This run uses the IHP SG13G2 PDK with a modified .lib file. The gates' delay, capacitance and power values were changed, so the results differ from those of the original IHP SG13G2. The other PDK files (.lef, .gds, wire RC) are unchanged.

## src/rtl/hazard_sb_pkg.sv

```systemverilog
// Shared constants for the scoreboard hazard unit: default widths,
// Tnew encodings and default MDU latencies.
package hazard_sb_pkg;

    localparam int DATA_W_DEF      = 32;
    localparam int RA_W_DEF        = 5;
    localparam int TNEW_W_DEF      = 2;

    // Tnew encodings seen from the E stage
    localparam int TNEW_NOW        = 0;  // lui / jal: result already on the E wd bus
    localparam int TNEW_ALU        = 1;  // ALU result lands on the M wd bus
    localparam int TNEW_LOAD       = 2;  // load data lands on the W wd bus

    // Default MDU busy times
    localparam int MULT_CYCLES_DEF = 5;
    localparam int DIV_CYCLES_DEF  = 10;

    // Counter width able to hold the longer of the two MDU latencies
    function automatic int cnt_width(input int a, input int b);
        int m;
        m = (a > b) ? a : b;
        return $clog2(m + 1);
    endfunction

endpackage

```

## src/rtl/md_busy_ctr.sv

```systemverilog
// MDU busy counter: loads the mult/div latency on a start, then counts
// down to zero. Freeze holds the count; reset aborts it.
module md_busy_ctr
    import hazard_sb_pkg::*;
#(
    parameter int CNT_W       = 4,
    parameter int MULT_CYCLES = MULT_CYCLES_DEF,
    parameter int DIV_CYCLES  = DIV_CYCLES_DEF
) (
    input  logic clk,
    input  logic reset,
    input  logic freeze,
    input  logic start,
    input  logic div,
    output logic busy
);

    logic [CNT_W-1:0] cnt;

    // Load on start, otherwise count down towards zero; freeze holds.
    always_ff @(posedge clk) begin
        if (!reset) begin
            cnt <= '0;
        end else if (!freeze) begin
            if (start) begin
                cnt <= div ? CNT_W'(DIV_CYCLES) : CNT_W'(MULT_CYCLES);
            end else if (cnt != '0) begin
                cnt <= cnt - 1'b1;
            end
        end
    end

    assign busy = (cnt != '0);

endmodule

```

## src/rtl/hazard_sb.sv

```systemverilog
// Scoreboard hazard/forwarding unit for the 5-stage pipeline. Keeps a
// shadow copy of destination/Tnew/source fields for E, M and W, forwards
// operands to D, E and M, and raises stall on data or MDU hazards.
module hazard_sb
    import hazard_sb_pkg::*;
#(
    parameter int DATA_W      = DATA_W_DEF,
    parameter int RA_W        = RA_W_DEF,
    parameter int TNEW_W      = TNEW_W_DEF,
    parameter int MULT_CYCLES = MULT_CYCLES_DEF,
    parameter int DIV_CYCLES  = DIV_CYCLES_DEF
) (
    input  logic              clk,
    input  logic              reset,
    input  logic              freeze,
    input  logic [RA_W-1:0]   D_rs,
    input  logic [RA_W-1:0]   D_rt,
    input  logic [TNEW_W-1:0] D_tuse_rs,
    input  logic [TNEW_W-1:0] D_tuse_rt,
    input  logic [RA_W-1:0]   D_wa,
    input  logic [TNEW_W-1:0] D_tnew,
    input  logic              D_md_start,
    input  logic              D_md_div,
    input  logic              D_md_use,
    input  logic [DATA_W-1:0] D_rs_o,
    input  logic [DATA_W-1:0] D_rt_o,
    input  logic [DATA_W-1:0] E_rs_o,
    input  logic [DATA_W-1:0] E_rt_o,
    input  logic [DATA_W-1:0] M_rt_o,
    input  logic [DATA_W-1:0] E_wd,
    input  logic [DATA_W-1:0] M_wd,
    input  logic [DATA_W-1:0] W_wd,
    output logic [DATA_W-1:0] D_rs_m,
    output logic [DATA_W-1:0] D_rt_m,
    output logic [DATA_W-1:0] E_rs_m,
    output logic [DATA_W-1:0] E_rt_m,
    output logic [DATA_W-1:0] M_rt_m,
    output logic              stall,
    output logic              md_busy
);

    localparam logic [TNEW_W-1:0] TUSE_NONE = {TNEW_W{1'b1}};
    localparam int                CNT_W     = cnt_width(MULT_CYCLES, DIV_CYCLES);

    // Shadow slots
    logic [RA_W-1:0]   e_wa, e_rs, e_rt;
    logic [TNEW_W-1:0] e_tnew;
    logic              e_md_start, e_md_div;
    logic [RA_W-1:0]   m_wa, m_rt;
    logic [TNEW_W-1:0] m_tnew;
    logic [RA_W-1:0]   w_wa;

    logic data_stall, md_stall;

    // Tnew never goes below zero once the result is available
    function automatic logic [TNEW_W-1:0] sat_dec(input logic [TNEW_W-1:0] x);
        return (x == '0) ? '0 : x - 1'b1;
    endfunction

    // Nearest-younger-slot forwarding; a slot wa of 0 never matches since
    // address 0 is answered first, so callers pass '0 for slots they skip.
    function automatic logic [DATA_W-1:0] fwd(
        input logic [RA_W-1:0]   a,
        input logic [RA_W-1:0]   ewa,
        input logic [RA_W-1:0]   mwa,
        input logic [RA_W-1:0]   wwa,
        input logic [DATA_W-1:0] ewd,
        input logic [DATA_W-1:0] mwd,
        input logic [DATA_W-1:0] wwd,
        input logic [DATA_W-1:0] raw
    );
        if (a == '0)        return '0;
        else if (a == ewa)  return ewd;
        else if (a == mwa)  return mwd;
        else if (a == wwa)  return wwd;
        else                return raw;
    endfunction

    // A used source stalls when the nearest producer in E or M is not ready in time
    function automatic logic src_stall(
        input logic [RA_W-1:0]   s,
        input logic [TNEW_W-1:0] tuse,
        input logic [RA_W-1:0]   ewa,
        input logic [TNEW_W-1:0] etnew,
        input logic [RA_W-1:0]   mwa,
        input logic [TNEW_W-1:0] mtnew
    );
        if (s == '0 || tuse == TUSE_NONE) return 1'b0;
        else if (s == ewa)                return etnew > tuse;
        else if (s == mwa)                return mtnew > tuse;
        else                              return 1'b0;
    endfunction

    // Advance the scoreboard: E takes D (or a bubble on stall), M and W shift
    always_ff @(posedge clk) begin
        if (!reset) begin
            e_wa       <= '0;
            e_rs       <= '0;
            e_rt       <= '0;
            e_tnew     <= '0;
            e_md_start <= 1'b0;
            e_md_div   <= 1'b0;
            m_wa       <= '0;
            m_rt       <= '0;
            m_tnew     <= '0;
            w_wa       <= '0;
        end else if (!freeze) begin
            if (stall) begin
                e_wa       <= '0;
                e_rs       <= '0;
                e_rt       <= '0;
                e_tnew     <= '0;
                e_md_start <= 1'b0;
                e_md_div   <= 1'b0;
            end else begin
                e_wa       <= D_wa;
                e_rs       <= D_rs;
                e_rt       <= D_rt;
                e_tnew     <= D_tnew;
                e_md_start <= D_md_start;
                e_md_div   <= D_md_div;
            end
            m_wa   <= e_wa;
            m_rt   <= e_rt;
            m_tnew <= sat_dec(e_tnew);
            w_wa   <= m_wa;
        end
    end

    md_busy_ctr #(
        .CNT_W       (CNT_W),
        .MULT_CYCLES (MULT_CYCLES),
        .DIV_CYCLES  (DIV_CYCLES)
    ) u_md_busy_ctr (
        .clk    (clk),
        .reset  (reset),
        .freeze (freeze),
        .start  (e_md_start),
        .div    (e_md_div),
        .busy   (md_busy)
    );

    // Forwarding muxes and stall decision
    always_comb begin
        D_rs_m = fwd(D_rs, e_wa, m_wa, w_wa, E_wd, M_wd, W_wd, D_rs_o);
        D_rt_m = fwd(D_rt, e_wa, m_wa, w_wa, E_wd, M_wd, W_wd, D_rt_o);
        E_rs_m = fwd(e_rs, '0,   m_wa, w_wa, E_wd, M_wd, W_wd, E_rs_o);
        E_rt_m = fwd(e_rt, '0,   m_wa, w_wa, E_wd, M_wd, W_wd, E_rt_o);
        M_rt_m = fwd(m_rt, '0,   '0,   w_wa, E_wd, M_wd, W_wd, M_rt_o);

        data_stall = src_stall(D_rs, D_tuse_rs, e_wa, e_tnew, m_wa, m_tnew)
                   | src_stall(D_rt, D_tuse_rt, e_wa, e_tnew, m_wa, m_tnew);
        md_stall   = (D_md_start | D_md_use) & (md_busy | e_md_start);
        stall      = reset & (data_stall | md_stall);
    end

endmodule

```

## config.mk

```make
export PLATFORM = ihp-sg13g2
export DESIGN_NAME = hazard_sb
export DESIGN_NICKNAME = d
export VERILOG_FILES = /design/src/rtl/hazard_sb_pkg.sv /design/src/rtl/md_busy_ctr.sv /design/src/rtl/hazard_sb.sv
export SDC_FILE = /design/constraint.sdc
export NUM_CORES = 1
export LEC_CHECK = 0
export BUFFER_PORTS_ARGS = -buffer_cell sg13g2_buf_2
export CELL_PAD_IN_SITES_DETAIL_PLACEMENT = 0
export CELL_PAD_IN_SITES_GLOBAL_PLACEMENT = 2
export CORE_AREA = 20 20 251 254
export CTS_CLUSTER_DIAMETER = 200
export DETAILED_ROUTE_END_ITERATION = 8
export DIE_AREA = 0 0 271 274
export LIB_FILES = /design/modified/sg13g2_stdcell_typ_1p20V_25C.lib
export PLACE_DENSITY_LB_ADDON = 0.1
export SYNTH_ARGS = -nofsm -noshare
export SYNTH_HDL_FRONTEND = slang
export SYNTH_SLANG_ARGS = --single-unit
```

## constraint.sdc

```tcl
create_clock -name clk -period 1.8 [get_ports clk]
set_clock_uncertainty 0.05 [all_clocks]
set_input_delay 0.09 -clock clk [delete_from_list [all_inputs] [get_ports clk]]
set_output_delay 0.09 -clock clk [all_outputs]
set_load 0.01 [all_outputs]
```

## ihp-sg13g2_excerpts/config.mk

```make
# From ihp-sg13g2/config.mk (excerpt)
# A value set with ?= is a default, which the design's own settings replace.
export DONT_USE_CELLS += \
sg13g2_lgcp_1 \
sg13g2_sighold \
sg13g2_slgcp_1 \
sg13g2_dfrbp_2
export IO_PLACER_V ?= Metal2
export IO_PLACER_H ?= Metal3
export MIN_ROUTING_LAYER    ?= Metal2
export MAX_ROUTING_LAYER    ?= Metal5
```

## ihp-sg13g2_excerpts/tech.lef

```lef
# From ihp-sg13g2/lef/sg13g2_tech.lef (excerpt)
LAYER Metal2
  TYPE ROUTING ;
  DIRECTION VERTICAL ;
  PITCH 0.48 ;
  WIDTH 0.20 ;
END Metal2
LAYER Metal3
  TYPE ROUTING ;
  DIRECTION HORIZONTAL ;
  PITCH 0.42 ;
  WIDTH 0.20 ;
END Metal3
LAYER Metal4
  TYPE ROUTING ;
  DIRECTION VERTICAL ;
  PITCH 0.48 ;
  WIDTH 0.20 ;
END Metal4
LAYER Metal5
  TYPE ROUTING ;
  DIRECTION HORIZONTAL ;
  PITCH 0.42 ;
  WIDTH 0.20 ;
END Metal5
# From ihp-sg13g2/lef/sg13g2_stdcell.lef (excerpt)
SITE CoreSite
  CLASS CORE ;
  SIZE 0.48 BY 3.78 ;
END CoreSite
```

## ihp-sg13g2_excerpts/setRC.tcl

```tcl
# From ihp-sg13g2/setRC.tcl (excerpt)
# kohm/um and pF/um, for estimates until the routed wires are extracted.
set_layer_rc -layer Metal2 -resistance 2.53519E-03 -capacitance 1.69121E-04
set_layer_rc -layer Metal3 -resistance 1.54329E-03 -capacitance 1.82832E-04
set_layer_rc -layer Metal4 -resistance 6.31424E-04 -capacitance 1.66454E-04
set_layer_rc -layer Metal5 -resistance 6.84051E-04 -capacitance 8.57431E-05
set_wire_rc -signal -resistance 2.07259E-03 -capacitance 1.73072E-04
set_wire_rc -clock -resistance 2.48603E-03 -capacitance 1.44812E-04
```

## ihp-sg13g2_excerpts/modified/cells.lib

```liberty
/* Modified .lib (not the original IHP SG13G2 values) */
/* Excerpt of the modified library that the flow read. Cells: for some kinds of gate, the type with
   the most total area after synthesis (run 1). Some cells of the worst setup path after layout (run
   1) are included. Delay tables are given for some arcs of that path, cut to the rows and columns
   near its slews and loads. Of an arc's conditions, only those that set its delay on the path are
   kept. Further tables are examples, with their first few index points only. Other cells,
   attributes and tables are omitted. */
/* /design/modified/sg13g2_stdcell_typ_1p20V_25C.lib (modified) */
library (sg13g2_stdcell_typ_1p20V_25C) {
  delay_model : table_lookup;
  capacitive_load_unit (1,pf);
  leakage_power_unit : "1pW";
  time_unit : "1ns";
  voltage_unit : "1V";
  nom_voltage : 1.2;
  power_lut_template (POWER_7x7ds1) {
    variable_1 : input_transition_time;
    variable_2 : total_output_net_capacitance;
  }
  lu_table_template (TIMING_DELAY_7x7ds1) {
    variable_1 : input_net_transition;
    variable_2 : total_output_net_capacitance;
  }
  power_lut_template (passive_POWER_7x1ds1) {
    variable_1 : input_transition_time;
  }
  cell (sg13g2_a21oi_1) {
    area : 9.072;
    cell_leakage_power : 62.9624;
    pin (Y) {
      direction : "output";
      function : "!((A1*A2)+B1)";
      timing () {
        related_pin : "A1";
        timing_sense : negative_unate;
        timing_type : combinational;
        cell_rise (TIMING_DELAY_7x7ds1) {
          index_1 ("0.0186, 0.0966");
          index_2 ("0.001, 0.0234");
          values ( \
            "0.0802164, 0.305582", \
            "0.124228, 0.361087" \
          );
        }
      }
    }
    pin (A1) {
      direction : "input";
      capacitance : 0.00250155;
    }
    pin (A2) {
      direction : "input";
      capacitance : 0.00253108;
    }
    pin (B1) {
      direction : "input";
      capacitance : 0.00238898;
    }
  }
  cell (sg13g2_and2_1) {
    area : 9.072;
    cell_leakage_power : 63.3006;
    pin (X) {
      direction : "output";
      function : "(A*B)";
      timing () {
        related_pin : "A";
        timing_sense : positive_unate;
        timing_type : combinational;
        cell_rise (TIMING_DELAY_7x7ds1) {
          index_1 ("0.0186, 0.0966");
          index_2 ("0.001, 0.0234");
          values ( \
            "0.0981203, 0.199921", \
            "0.145761, 0.249003" \
          );
        }
      }
    }
    pin (A) {
      direction : "input";
      capacitance : 0.00177979;
    }
    pin (B) {
      direction : "input";
      capacitance : 0.00177528;
    }
  }
  cell (sg13g2_buf_1) {
    area : 7.2576;
    cell_leakage_power : 54.0553;
    pin (X) {
      direction : "output";
      function : "A";
    }
    pin (A) {
      direction : "input";
      capacitance : 0.00242183;
    }
  }
  cell (sg13g2_buf_8) {
    area : 23.5872;
    pin (X) {
      direction : "output";
      function : "A";
      timing () {
        related_pin : "A";
        timing_sense : positive_unate;
        timing_type : combinational;
        cell_fall (TIMING_DELAY_7x7ds1) {
          index_1 ("0.0966, 0.174");
          index_2 ("0.001, 0.1872, 0.312");
          values ( \
            "0.157311, 0.262113, 0.318285", \
            "0.196151, 0.304351, 0.360546" \
          );
        }
      }
    }
    pin (A) {
      direction : "input";
      capacitance : 0.00916538;
    }
  }
  cell (sg13g2_dfrbpq_1) {
    area : 48.9888;
    cell_leakage_power : 500.306;
    pin (Q) {
      direction : "output";
      function : "IQ";
    }
    pin (CLK) {
      direction : "input";
      capacitance : 0.00216035;
      internal_power () {
        rise_power (passive_POWER_7x1ds1) {
          index_1 ("0.0186, 0.0966");
          values ( \
            "0.00839557, 0.00810198" \
          );
        }
      }
    }
    pin (D) {
      direction : "input";
      capacitance : 0.0011073;
    }
    pin (RESET_B) {
      direction : "input";
      capacitance : 0.00396759;
    }
    ff (IQ,IQN) {
      clear : "RESET_B'";
      clocked_on : "CLK";
      next_state : "D";
    }
  }
  cell (sg13g2_dfrbpq_2) {
    area : 50.8032;
    pin (Q) {
      direction : "output";
      function : "IQ";
      timing () {
        related_pin : "CLK";
        timing_sense : non_unate;
        timing_type : rising_edge;
        cell_rise (TIMING_DELAY_7x7ds1) {
          index_1 ("0.0186, 0.0966");
          index_2 ("0.001, 0.0468");
          values ( \
            "0.252893, 0.36126", \
            "0.309592, 0.417945" \
          );
        }
      }
    }
    pin (CLK) {
      direction : "input";
      capacitance : 0.00216767;
    }
    pin (D) {
      direction : "input";
      capacitance : 0.00111016;
    }
    pin (RESET_B) {
      direction : "input";
      capacitance : 0.00400196;
    }
    ff (IQ,IQN) {
      clear : "RESET_B'";
      clocked_on : "CLK";
      next_state : "D";
    }
  }
  cell (sg13g2_inv_1) {
    area : 5.4432;
    cell_leakage_power : 48.5125;
    pin (Y) {
      direction : "output";
      function : "!(A)";
      timing () {
        related_pin : "A";
        timing_sense : negative_unate;
        timing_type : combinational;
        cell_rise (TIMING_DELAY_7x7ds1) {
          index_1 ("0.0186, 0.0966");
          index_2 ("0.001, 0.0234");
          values ( \
            "0.0294075, 0.121403", \
            "0.0569618, 0.182152" \
          );
        }
      }
    }
    pin (A) {
      direction : "input";
      capacitance : 0.00272408;
    }
  }
  cell (sg13g2_mux2_1) {
    area : 18.144;
    cell_leakage_power : 113.316;
    pin (X) {
      direction : "output";
      function : "(!S*A0)+(S*A1)";
      timing () {
        related_pin : "A0";
        timing_sense : positive_unate;
        timing_type : combinational;
        cell_rise (TIMING_DELAY_7x7ds1) {
          index_1 ("0.0186, 0.0966");
          index_2 ("0.001, 0.0234");
          values ( \
            "0.0707639, 0.134018", \
            "0.102573, 0.166126" \
          );
        }
      }
      internal_power () {
        related_pin : "S";
        rise_power (POWER_7x7ds1) {
          index_1 ("0.0186, 0.0966, 0.174");
          index_2 ("0.001, 0.0234");
          values ( \
            "0.00771525, 0.00803876", \
            "0.00763762, 0.00794472", \
            "0.0076111, 0.00785802" \
          );
        }
      }
    }
    pin (A0) {
      direction : "input";
      capacitance : 0.00269713;
    }
    pin (A1) {
      direction : "input";
      capacitance : 0.00279807;
    }
    pin (S) {
      direction : "input";
      capacitance : 0.0048988;
    }
  }
  cell (sg13g2_nand2_1) {
    area : 7.2576;
    cell_leakage_power : 77.9958;
    pin (Y) {
      direction : "output";
      function : "!(A*B)";
    }
    pin (A) {
      direction : "input";
      capacitance : 0.00204901;
    }
    pin (B) {
      direction : "input";
      capacitance : 0.00211447;
    }
  }
  cell (sg13g2_nand3_1) {
    area : 9.072;
    pin (Y) {
      direction : "output";
      function : "!(A*B*C)";
      timing () {
        related_pin : "B";
        timing_sense : negative_unate;
        timing_type : combinational;
        cell_fall (TIMING_DELAY_7x7ds1) {
          index_1 ("0.0186, 0.0966");
          index_2 ("0.001, 0.0234, 0.039");
          values ( \
            "0.0703755, 0.249009, 0.37177", \
            "0.104677, 0.294446, 0.417826" \
          );
        }
      }
    }
    pin (A) {
      direction : "input";
      capacitance : 0.00204464;
    }
    pin (B) {
      direction : "input";
      capacitance : 0.00213674;
    }
    pin (C) {
      direction : "input";
      capacitance : 0.00211521;
    }
  }
  cell (sg13g2_nor2_1) {
    area : 7.2576;
    cell_leakage_power : 40.6325;
    pin (Y) {
      direction : "output";
      function : "!(A+B)";
      timing () {
        related_pin : "A";
        timing_sense : negative_unate;
        timing_type : combinational;
        cell_rise (TIMING_DELAY_7x7ds1) {
          index_1 ("0.0186, 0.0966, 0.174");
          index_2 ("0.001, 0.0234, 0.039");
          values ( \
            "0.0448843, 0.185021, 0.281085", \
            "0.0702033, 0.218323, 0.314709", \
            "0.0839608, 0.24738, 0.344996" \
          );
        }
      }
      internal_power () {
        related_pin : "B";
        rise_power (POWER_7x7ds1) {
          index_1 ("0.0186, 0.0966");
          index_2 ("0.001, 0.0234");
          values ( \
            "0.00122381, 0.00145271", \
            "0.0011781, 0.00131394" \
          );
        }
      }
    }
    pin (A) {
      direction : "input";
      capacitance : 0.00228051;
    }
    pin (B) {
      direction : "input";
      capacitance : 0.00218929;
    }
  }
  cell (sg13g2_o21ai_1) {
    area : 9.072;
    cell_leakage_power : 60.7872;
    pin (Y) {
      direction : "output";
      function : "!((A1+A2)*B1)";
      timing () {
        related_pin : "A2";
        timing_sense : negative_unate;
        timing_type : combinational;
        cell_rise (TIMING_DELAY_7x7ds1) {
          index_1 ("0.0186, 0.0966");
          index_2 ("0.001, 0.0234");
          values ( \
            "0.0848015, 0.313728", \
            "0.127451, 0.365388" \
          );
        }
      }
    }
    pin (A1) {
      direction : "input";
      capacitance : 0.00323669;
    }
    pin (A2) {
      direction : "input";
      capacitance : 0.00320698;
    }
    pin (B1) {
      direction : "input";
      capacitance : 0.00308124;
    }
  }
  cell (sg13g2_or2_1) {
    area : 9.072;
    cell_leakage_power : 103.406;
    pin (X) {
      direction : "output";
      function : "(A+B)";
    }
    pin (A) {
      direction : "input";
      capacitance : 0.00251812;
    }
    pin (B) {
      direction : "input";
      capacitance : 0.00234306;
    }
  }
  cell (sg13g2_or2_2) {
    area : 10.8864;
    pin (X) {
      direction : "output";
      function : "(A+B)";
      timing () {
        related_pin : "B";
        timing_sense : positive_unate;
        timing_type : combinational;
        cell_fall (TIMING_DELAY_7x7ds1) {
          index_1 ("0.0186, 0.0966");
          index_2 ("0.001, 0.0468");
          values ( \
            "0.147353, 0.24869", \
            "0.191641, 0.293294" \
          );
        }
      }
    }
    pin (A) {
      direction : "input";
      capacitance : 0.00250521;
    }
    pin (B) {
      direction : "input";
      capacitance : 0.0023293;
    }
  }
  cell (sg13g2_tiehi) {
    area : 7.2576;
    cell_leakage_power : 35.4203;
    pin (L_HI) {
      direction : "output";
      function : "1";
    }
  }
  cell (sg13g2_xnor2_1) {
    area : 14.5152;
    pin (Y) {
      direction : "output";
      function : "!(A^B)";
      timing () {
        related_pin : "B";
        timing_sense : positive_unate;
        timing_type : combinational;
        when : "A";
        cell_rise (TIMING_DELAY_7x7ds1) {
          index_1 ("0.0966, 0.174");
          index_2 ("0.001, 0.0234");
          values ( \
            "0.0983244, 0.165289", \
            "0.119245, 0.187086" \
          );
        }
      }
    }
    pin (A) {
      direction : "input";
      capacitance : 0.00579044;
    }
    pin (B) {
      direction : "input";
      capacitance : 0.00524096;
    }
  }
  cell (sg13g2_xor2_1) {
    area : 14.5152;
    cell_leakage_power : 138.613;
    pin (X) {
      direction : "output";
      function : "(A^B)";
    }
    pin (A) {
      direction : "input";
      capacitance : 0.00591763;
    }
    pin (B) {
      direction : "input";
      capacitance : 0.00528968;
    }
  }
}
```

# results with the modified .lib
; The excerpt's cells in the synthesized netlist (run 1)
[synth_cell_usage]
columns = cell_type, n, total_area_um2
row1 = mux2_1, 143, 2594.6
row2 = dfrbpq_1, 40, 1959.6
row3 = nor2_1, 205, 1487.8
row4 = o21ai_1, 156, 1415.2
row5 = nand2_1, 151, 1095.9
row6 = buf_1, 86, 624.2
row7 = xor2_1, 28, 406.4
row8 = xnor2_1, 27, 391.9
row9 = a21oi_1, 36, 326.6
row10 = and2_1, 23, 208.7
row11 = inv_1, 28, 152.4
row12 = nand3_1, 5, 45.4
row13 = buf_8, 1, 23.6
row14 = or2_1, 1, 9.1
row15 = tiehi, 1, 7.3
row16 = types not in the excerpt (15), 134, 1320.7
row17 = all cells, 1065, 12069.2

; Slew, load and delay along the final worst setup path (run 1)
; Extracted parasitics: loads include the wires, and delays are computed at the effective capacitance, not at the whole load.
[layout_path_start]
path_type = reg-to-output
launch_clock_arrival_ns = 0.3019
[layout_path_arcs]
columns = cell_type, pins, edge_in_out, wire_delay_in_ns, input_transition_ns, fanout, load_pF, arc_delay_ns, t_out_ns
row1 = dfrbpq_2, CLK to Q, rise to rise, 0.0000, 0.0468, 4, 0.0302, 0.3422, 0.6440
row2 = xnor2_1, B to Y, rise to rise, 0.0005, 0.1090, 1, 0.0028, 0.1072, 0.7517
row3 = nand3_1, B to Y, rise to fall, 0.0000, 0.0665, 2, 0.0099, 0.1650, 0.9167
row4 = buf_2, A to X, fall to fall, 0.0001, 0.1418, 2, 0.0126, 0.2002, 1.1170
row5 = or2_2, B to X, fall to fall, 0.0002, 0.0557, 2, 0.0320, 0.2364, 1.3536
row6 = buf_8, A to X, fall to fall, 0.0010, 0.0992, 5, 0.0550, 0.1886, 1.5432
row7 = buf_2, A to X, fall to fall, 0.0010, 0.0580, 2, 0.0106, 0.1451, 1.6893
row8 = o21ai_1, A2 to Y, fall to rise, 0.0001, 0.0468, 1, 0.0117, 0.2110, 1.9004
row9 = o21ai_1, A2 to Y, rise to fall, 0.0002, 0.2131, 1, 0.0063, 0.1594, 2.0600
row10 = buf_2, A to X, fall to fall, 0.0001, 0.0986, 1, 0.0131, 0.1798, 2.2399
[layout_capture]
arrival_ns = 2.2401
t_required_ns = 1.6600
slack_ns = -0.5801

# results with the modified .lib
==> results of run 1 <==
[cell usage after synthesis]
| cell | number | share of area |
|---|---|---|
| nor2b_1 | 12 | 0.0090 |
| and4_1 | 3 | 0.0036 |
| a22oi_1 | 5 | 0.0045 |
| nor4_1 | 6 | 0.0054 |
| xor2_1 | 28 | 0.034 |
| nand2b_1 | 5 | 0.0038 |
| buf_8 | 1 | 0.0020 |
| nor3_2 | 2 | 0.0027 |
| inv_1 | 28 | 0.013 |
| or2_1 | 1 | 0.00075 |
| o21ai_1 | 156 | 0.12 |
| dfrbpq_1 | 40 | 0.16 |
| mux2_1 | 143 | 0.21 |
| nand2_1 | 151 | 0.091 |
| tiehi | 1 | 0.00060 |
| nand4_1 | 5 | 0.0045 |
| a21oi_1 | 36 | 0.027 |
| xnor2_1 | 27 | 0.032 |
| buf_4 | 2 | 0.0024 |
| buf_2 | 16 | 0.012 |
| nor2_1 | 205 | 0.12 |
| a221oi_1 | 2 | 0.0024 |
| a21oi_2 | 1 | 0.0012 |
| buf_1 | 86 | 0.052 |
| nand3_1 | 5 | 0.0038 |
| and2_2 | 1 | 0.00090 |
| nor4_2 | 1 | 0.0018 |
| nor3_1 | 72 | 0.054 |
| and2_1 | 23 | 0.017 |
| nand3b_1 | 1 | 0.0011 |
[layer usage]
metal   vias to the layer above  GRT usage  wire length, µm
Metal1                     4792          -                -
Metal2                     4309      0.242            31400
Metal3                      120      0.167            27700
Metal4                        0    0.00275             1240
Metal5                        -          0                0
[power by group]
| part | switching [mW] | internal, mW |
|---|---|---|
| Combinational | 1.61 | 1.14 |
| Sequential | 0.0295 | 0.956 |
| Clock | 0.223 | 0.196 |
| Total | 1.86 | 2.29 |
[kinds of logic (layout without fill, tap and decap cells)]
group / Yosys count / in the layout / synth area share
compound gates: 200 / 200 / 0.152
xor+xnor: 55 / 55 / 0.0661
buf+inv: 133 / 718 / 0.0807
flops: 40 / 40 / 0.162
mux: 143 / 143 / 0.215
other cells: 1 / 40 / 0.000601
simple gates: 493 / 493 / 0.323
[worst reg2reg max path: stages (launching register included)]
cell      delay [ns]
dfrbpq_2        0.29
buf_2           0.13
xor2_1          0.11
nor3_2          0.10
a21oi_2         0.19
buf_1           0.17
a221oi_1        0.27
nand3b_1        0.27
buf_8           0.24
buf_16          0.14
o21ai_1         0.12
[what timing repair did]
action                                 in CTS  in global routing
gates resized for setup                   250                100
setup buffers                              15                 22
endpoints found under the hold margin       0                  0
setup endpoints to repair                 180                180
cloned                                      0                  0
pin swaps                                  47                 83
[flip-flops by register name, summed over array words and instances, names as in the netlist]
register	cells
e_md_div	1
e_md_start	1
e_rs	5
e_rt	5
e_tnew	2
e_wa	5
m_rt	5
m_tnew	2
m_wa	5
u_md_busy_ctr.cnt	4
w_wa	5
[worst max-delay path by stage]
stage	startpoint	depth (start not counted)	to	slack, ns
finish	m_wa[2]	9	D_rs_m[29]	-0.58
global route	e_wa[3]	11	D_rt_m[14]	-0.73
CTS	e_wa[3]	11	D_rt_m[11]	-0.53
detailed placement	D_rs[1]	8	e_rs[0]	-0.47
global placement	w_wa[1]	9	D_rs_m[27]	-0.47
floorplan	e_wa[2]	9	e_rs[0]	-0.12
[metrics by stage]
stage	std cells	setup TNS, ns	cell area [µm²]	setup slack, ns
3_3_place_gp	1645	-45.22	18400	-0.467
2_1_floorplan	1104	-1.17	12400	-0.117
4_1_cts	1669	-76.14	20300	-0.527
3_5_place_dp	1645	-48.00	18400	-0.474
5_1_grt	1689	-107.03	21200	-0.728
6_report	1689	-78.22	21200	-0.580
[cell type report]
| cell class | instances | area share |
|---|---|---|
| clock buffers | 9 | 0.0100 |
| inverters | 28 | 0.00718 |
| multi-input cells | 891 | 0.483 |
| flip-flops and latches | 40 | 0.0933 |
| tie cells | 40 | 0.0137 |
| repair buffers | 681 | 0.393 |
[cell usage in the layout, fill, tap and decap left out, types with 2 or more instances in the layout]
master	Yosys	routed
a21oi_1	36	4
a21oi_2	1	33
a221oi_1	2	2
a22oi_1	5	5
and2_1	23	22
and2_2	1	2
and4_1	3	2
buf_1	86	91
buf_16	0	33
buf_2	16	475
buf_4	2	8
buf_8	1	83
dfrbpq_1	40	29
dfrbpq_2	0	11
inv_1	28	28
mux2_1	143	143
nand2_1	151	96
nand2_2	0	55
nand2b_1	5	5
nand3_1	5	5
nand4_1	5	5
nor2_1	205	138
nor2_2	0	67
nor2b_1	12	10
nor2b_2	0	2
nor3_1	72	4
nor3_2	2	70
nor4_1	6	6
o21ai_1	156	156
tiehi	1	40
xnor2_1	27	27
xor2_1	28	28
==> qor.yml, run 1 <==
peakVddDrop_v: 0.00323
clk_latency_ns: 0.30
antenna_left: 0
track_usage: 0.101
cp-start-kind: "flip-flop"
cts_tree: "done"
synth.ff_latch_count: 40
yosysSeqAreaShare: 0.162
critPathKind: "flip-flop to output pin"
avgSynthCellArea_um2: 11.3
dr.pass1.iters: 4
grt-ovfl-total: 0
dp_hpwl_um: 51900
hold_path_depth: 3
reg2reg_slack_ns: -0.49
die_w_um: 271
num_rows: 61
drc: 0
syn_area_um2: 12100
die_h_um: 274
syn2layout_area_growth_pct: 75.8
wl_per_cell_um: 35.7
maxCapViolations: 0
rsz0062_at_grt: "true"
core-area_um2: 53100
grt_pass1_wl_um: 82600
min_path_type: "input port to flip-flop"
drive_above_1_share: 0.499
synth_warnings: 1
root_buffer: "buf_8"
worst_ep_required_time_ns: 1.66
cp-end-kind: "output pin"
leakage_nw: 1280
grt_max_degree: 9
postCtsHoldBufs: 0
hold_end: "e_wa[1]"
status: "finished with violations"
cp.arrival_ns: 2.24
crit_chain: "xnor2_1, nand3_1, buf_2, or2_2, buf_8, buf_2, o21ai_1, o21ai_1, buf_2"
post-route-util: 0.399
worst_pin_slew_ns: 0.304
dieArea_um2: 74300
power_mw: 4.16
syn_inst: 1065
regArea_um2: 1980
tap_cells: 0
fmax_ghz: 0.420
hold_start: "D_wa[1]"
grt_pass1_vias: 9739
cp_slowest_stage_delay_ns: 0.34
drv_slew: 0
path_delay_family: "buffers and inverters"
clock-sinks: 40
setup_slack_ns: -0.580
hold_viol_final: 0
place_congestion: 0.566
violations: "setup timing"
reg2reg_to: "e_rs[0]"
r2r_start: "e_wa[1]"
cp_slowest_cell: "dfrbpq_2"
drtIter0Drc: 433
cts_max_level: 3
diodes: 0
initial_utilization: 0.227
fillers: 3613
setup_viol: 180
multiInputGateArea_um2: 10300
ys_types: 30
clk_pin_slew_worst_paths_ns: 0.05
worst-path-buf-inv: 4
hold_ws_ns: 0.0130
drv_fanout: 0
power_density_nw_per_um2: 196
antenna_found_initial: 0
ios: 445
drt-total-wl_um: 60300
nets: 1974
port_buffers: 444
period_minus_slack_ns: 2.38
via_per_inst: 5.46
cp_max_fo: 5
clk_path_buf_depth: 2
period_share: 1.32
via_count: 9221
cts_buffers: 9
max_slew_margin: 0.879
worst_path_most_repeated_cell: "buf_2"
r2r_cells: 10
Power figures use the tool's default switching activity.
==> run 2, diff against run 1 <==
--- a/config.mk
+++ b/config.mk
@@ -5,13 +5,14 @@
 export SDC_FILE = /design/constraint.sdc
 export NUM_CORES = 1
 export LEC_CHECK = 0
-export BUFFER_PORTS_ARGS = -buffer_cell sg13g2_buf_2
 export CELL_PAD_IN_SITES_DETAIL_PLACEMENT = 0
 export CELL_PAD_IN_SITES_GLOBAL_PLACEMENT = 2
-export CORE_AREA = 20 20 251 254
+export CORE_AREA = 20 20 216 219
+export CTS_BUF_LIST = sg13g2_buf_8
 export CTS_CLUSTER_DIAMETER = 200
 export DETAILED_ROUTE_END_ITERATION = 8
-export DIE_AREA = 0 0 271 274
+export DIE_AREA = 0 0 236 239
+export DONT_BUFFER_PORTS = 1
 export LIB_FILES = /design/modified/sg13g2_stdcell_typ_1p20V_25C.lib
 export PLACE_DENSITY_LB_ADDON = 0.1
 export SYNTH_ARGS = -nofsm -noshare
==> constraint.sdc (replaced) <==
create_clock -name clk -period 1.8 [get_ports clk]
set_clock_uncertainty 0.05 [all_clocks]
set_input_delay 0.18 -clock clk [delete_from_list [all_inputs] [get_ports clk]]
set_output_delay 0.18 -clock clk [all_outputs]
set_load 0.01 [all_outputs]
# results with the modified .lib
==> run 2 against run 1 <==
Maximum frequency rose by 4.0%. Largest power group unchanged. First-iteration DRC count increased by 13%. Final cell count down 26%. Combinational power is 15% lower. Non-clock buffer count is 431 lower. Die area fell by 24%. The run still ends with setup timing unresolved. Via count is 13% lower. Worst setup slack better by 0.091 ns. Utilization rose by 4.9 points. Final area shrank 20%.
==> qor.yml, run 2 (synthesis results as in run 1) <==
status: "finished with violations"
violations: "setup timing"
dieArea_um2: 56400
dr_wl_metal3_um: 25700
dp_hpwl_um: 45300
grt_pass1_wl_um: 73300
crit_chain: "xnor2_1, nand4_1, nand2b_1, buf_2, nor2b_2, buf_8, buf_1, o21ai_1, o21ai_1"
cp_max_fo: 7
worst_ep_required_time_ns: 1.57
rsz0062_at_grt: "true"
die_w_um: 236
place_congestion: 0.607
core-area_um2: 37800
via_count: 8040
cts_max_level: 3
antenna_found_initial: 0
period_minus_slack_ns: 2.29
drv_slew: 0
setup_viol: 180
wl_metal4_um: 2380
drt-metal2-wl_um: 26100
nets: 1543
drv_fanout: 0
clock-sinks: 40
maxCapViolations: 0
clk_pin_slew_worst_paths_ns: 0.04
peakVddDrop_v: 0.00273
drtIter0Drc: 491
fmax_ghz: 0.437
initial_utilization: 0.320
track_usage: 0.120
diodes: 0
ios: 445
grt_max_degree: 26
cp_slowest_stage_delay_ns: 0.32
fin_setup_tns_ns: -68.76
num_rows: 51
grt_pass1_vias: 8003
layout_common_cells: "156 x o21ai_1, 153 x nor2_1, 143 x mux2_1"
tap_cells: 0
wl_per_cell_um: 43.1
cp-start-kind: "flip-flop"
worst_path_most_repeated_cell: "o21ai_1"
cp_slowest_cell: "dfrbpq_2"
min_path_type: "input port to flip-flop"
max_slew_margin: 0.837
clk_latency_ns: 0.30
cp-end-kind: "output pin"
port_buffers: 0
root_buffer: "buf_8"
power_density_nw_per_um2: 221
dr.pass1.iters: 5
cp.arrival_ns: 2.06
critPathKind: "flip-flop to output pin"
period_share: 1.27
setup_slack_ns: -0.489
drc: 0
r2r_start: "e_wa[1]"
hold_ws_ns: 0.00146
clk_path_buf_depth: 2
via_per_inst: 6.39
cts_buffers: 9
fillers: 2422
grt-ovfl-total: 0
syn2layout_area_growth_pct: 40.2
antenna_left: 0
worst_pin_slew_ns: 0.410
hold_viol_final: 0
drt-total-wl_um: 54200
critPathLaunch: "e_wa[3]"
die_h_um: 239
hold_start: "D_rt[4]"
drive_above_1_share: 0.305
final_common_cell: "o21ai_1"
leakage_nw: 851
cts_tree: "done"
run 2: cell types whose count changed in the layout (fill, tap and decap cells not counted), moves of 9 or more:
cell / change
nor2_1: +15
buf_4: +9
nor2_2: -15
buf_2: -445
buf_16: -12
dlygate4sd3_1: +9
run 2: where the power goes:
group | switching (mW) | internal (mW)
Combinational | 1.39 | 0.941
Sequential | 0.0312 | 0.958
Clock | 0.227 | 0.196
Total | 1.65 | 2.09
run 2: final cells by class:
class                           instances  area [µm²]  share of cell area
Clock buffer                            9         212              0.0125
Inverter                               28         152             0.00901
Multi-Input combinational cell        891       10200               0.602
Sequential cell                        40        1990               0.118
Tie cell                               40         290              0.0172
Timing Repair Buffer                  250        4080               0.241
run 2: worst paths after layout:
kind | cells after the start | end | slack (ns)
max | 9 | D_rt_m[0] | -0.49
max reg2reg | 9 | e_rs[4] | -0.44
min | 2 | e_rt[4] | 0.001
min reg2reg | 2 | e_md_div | 0.43
run 2: timing repair:
item	in CTS	in global routing
setup buffers	26	28
resized for setup	274	87
hold buffers	8	1
endpoints found under the hold margin	28	1
pin swaps	106	92
endpoints found under the setup margin	180	180
run 2: through the flow:
| stage | cell area [µm²] | instances | worst slack (ns) | utilization | power, mW |
|---|---|---|---|---|---|
| 2_1_floorplan | 12400 | 1104 | -0.117 | - | 2.09 |
| 3_3_place_gp | 13800 | 1187 | -0.367 | 0.366 | 2.80 |
| 3_5_place_dp | 13800 | 1187 | -0.380 | 0.366 | 2.80 |
| 4_1_cts | 16100 | 1230 | -0.513 | 0.427 | 3.60 |
| 5_1_grt | 16900 | 1258 | -0.668 | 0.448 | 4.00 |
| 6_report | 16900 | 1258 | -0.489 | 0.448 | 3.74 |
run 2: critical path: cells and delay by family (launching register included):
| family | cells | cell delay (ns) |
|---|---|---|
| and+or+nand+nor | 3 | 0.52 |
| buffers and inverters | 3 | 0.48 |
| AOI/OAI and AO/OA | 2 | 0.34 |
| DFF | 1 | 0.32 |
| xor gates and xnor gates | 1 | 0.10 |
run 2: per-layer routing:
metal / share of wire / vias to the layer above / GRT usage
Metal5: 0 / - / 0
Metal4: 0.044 / 0 / 0.00753
Metal3: 0.47 / 231 / 0.203
Metal2: 0.48 / 3885 / 0.277
Metal1: - / 3924 / -
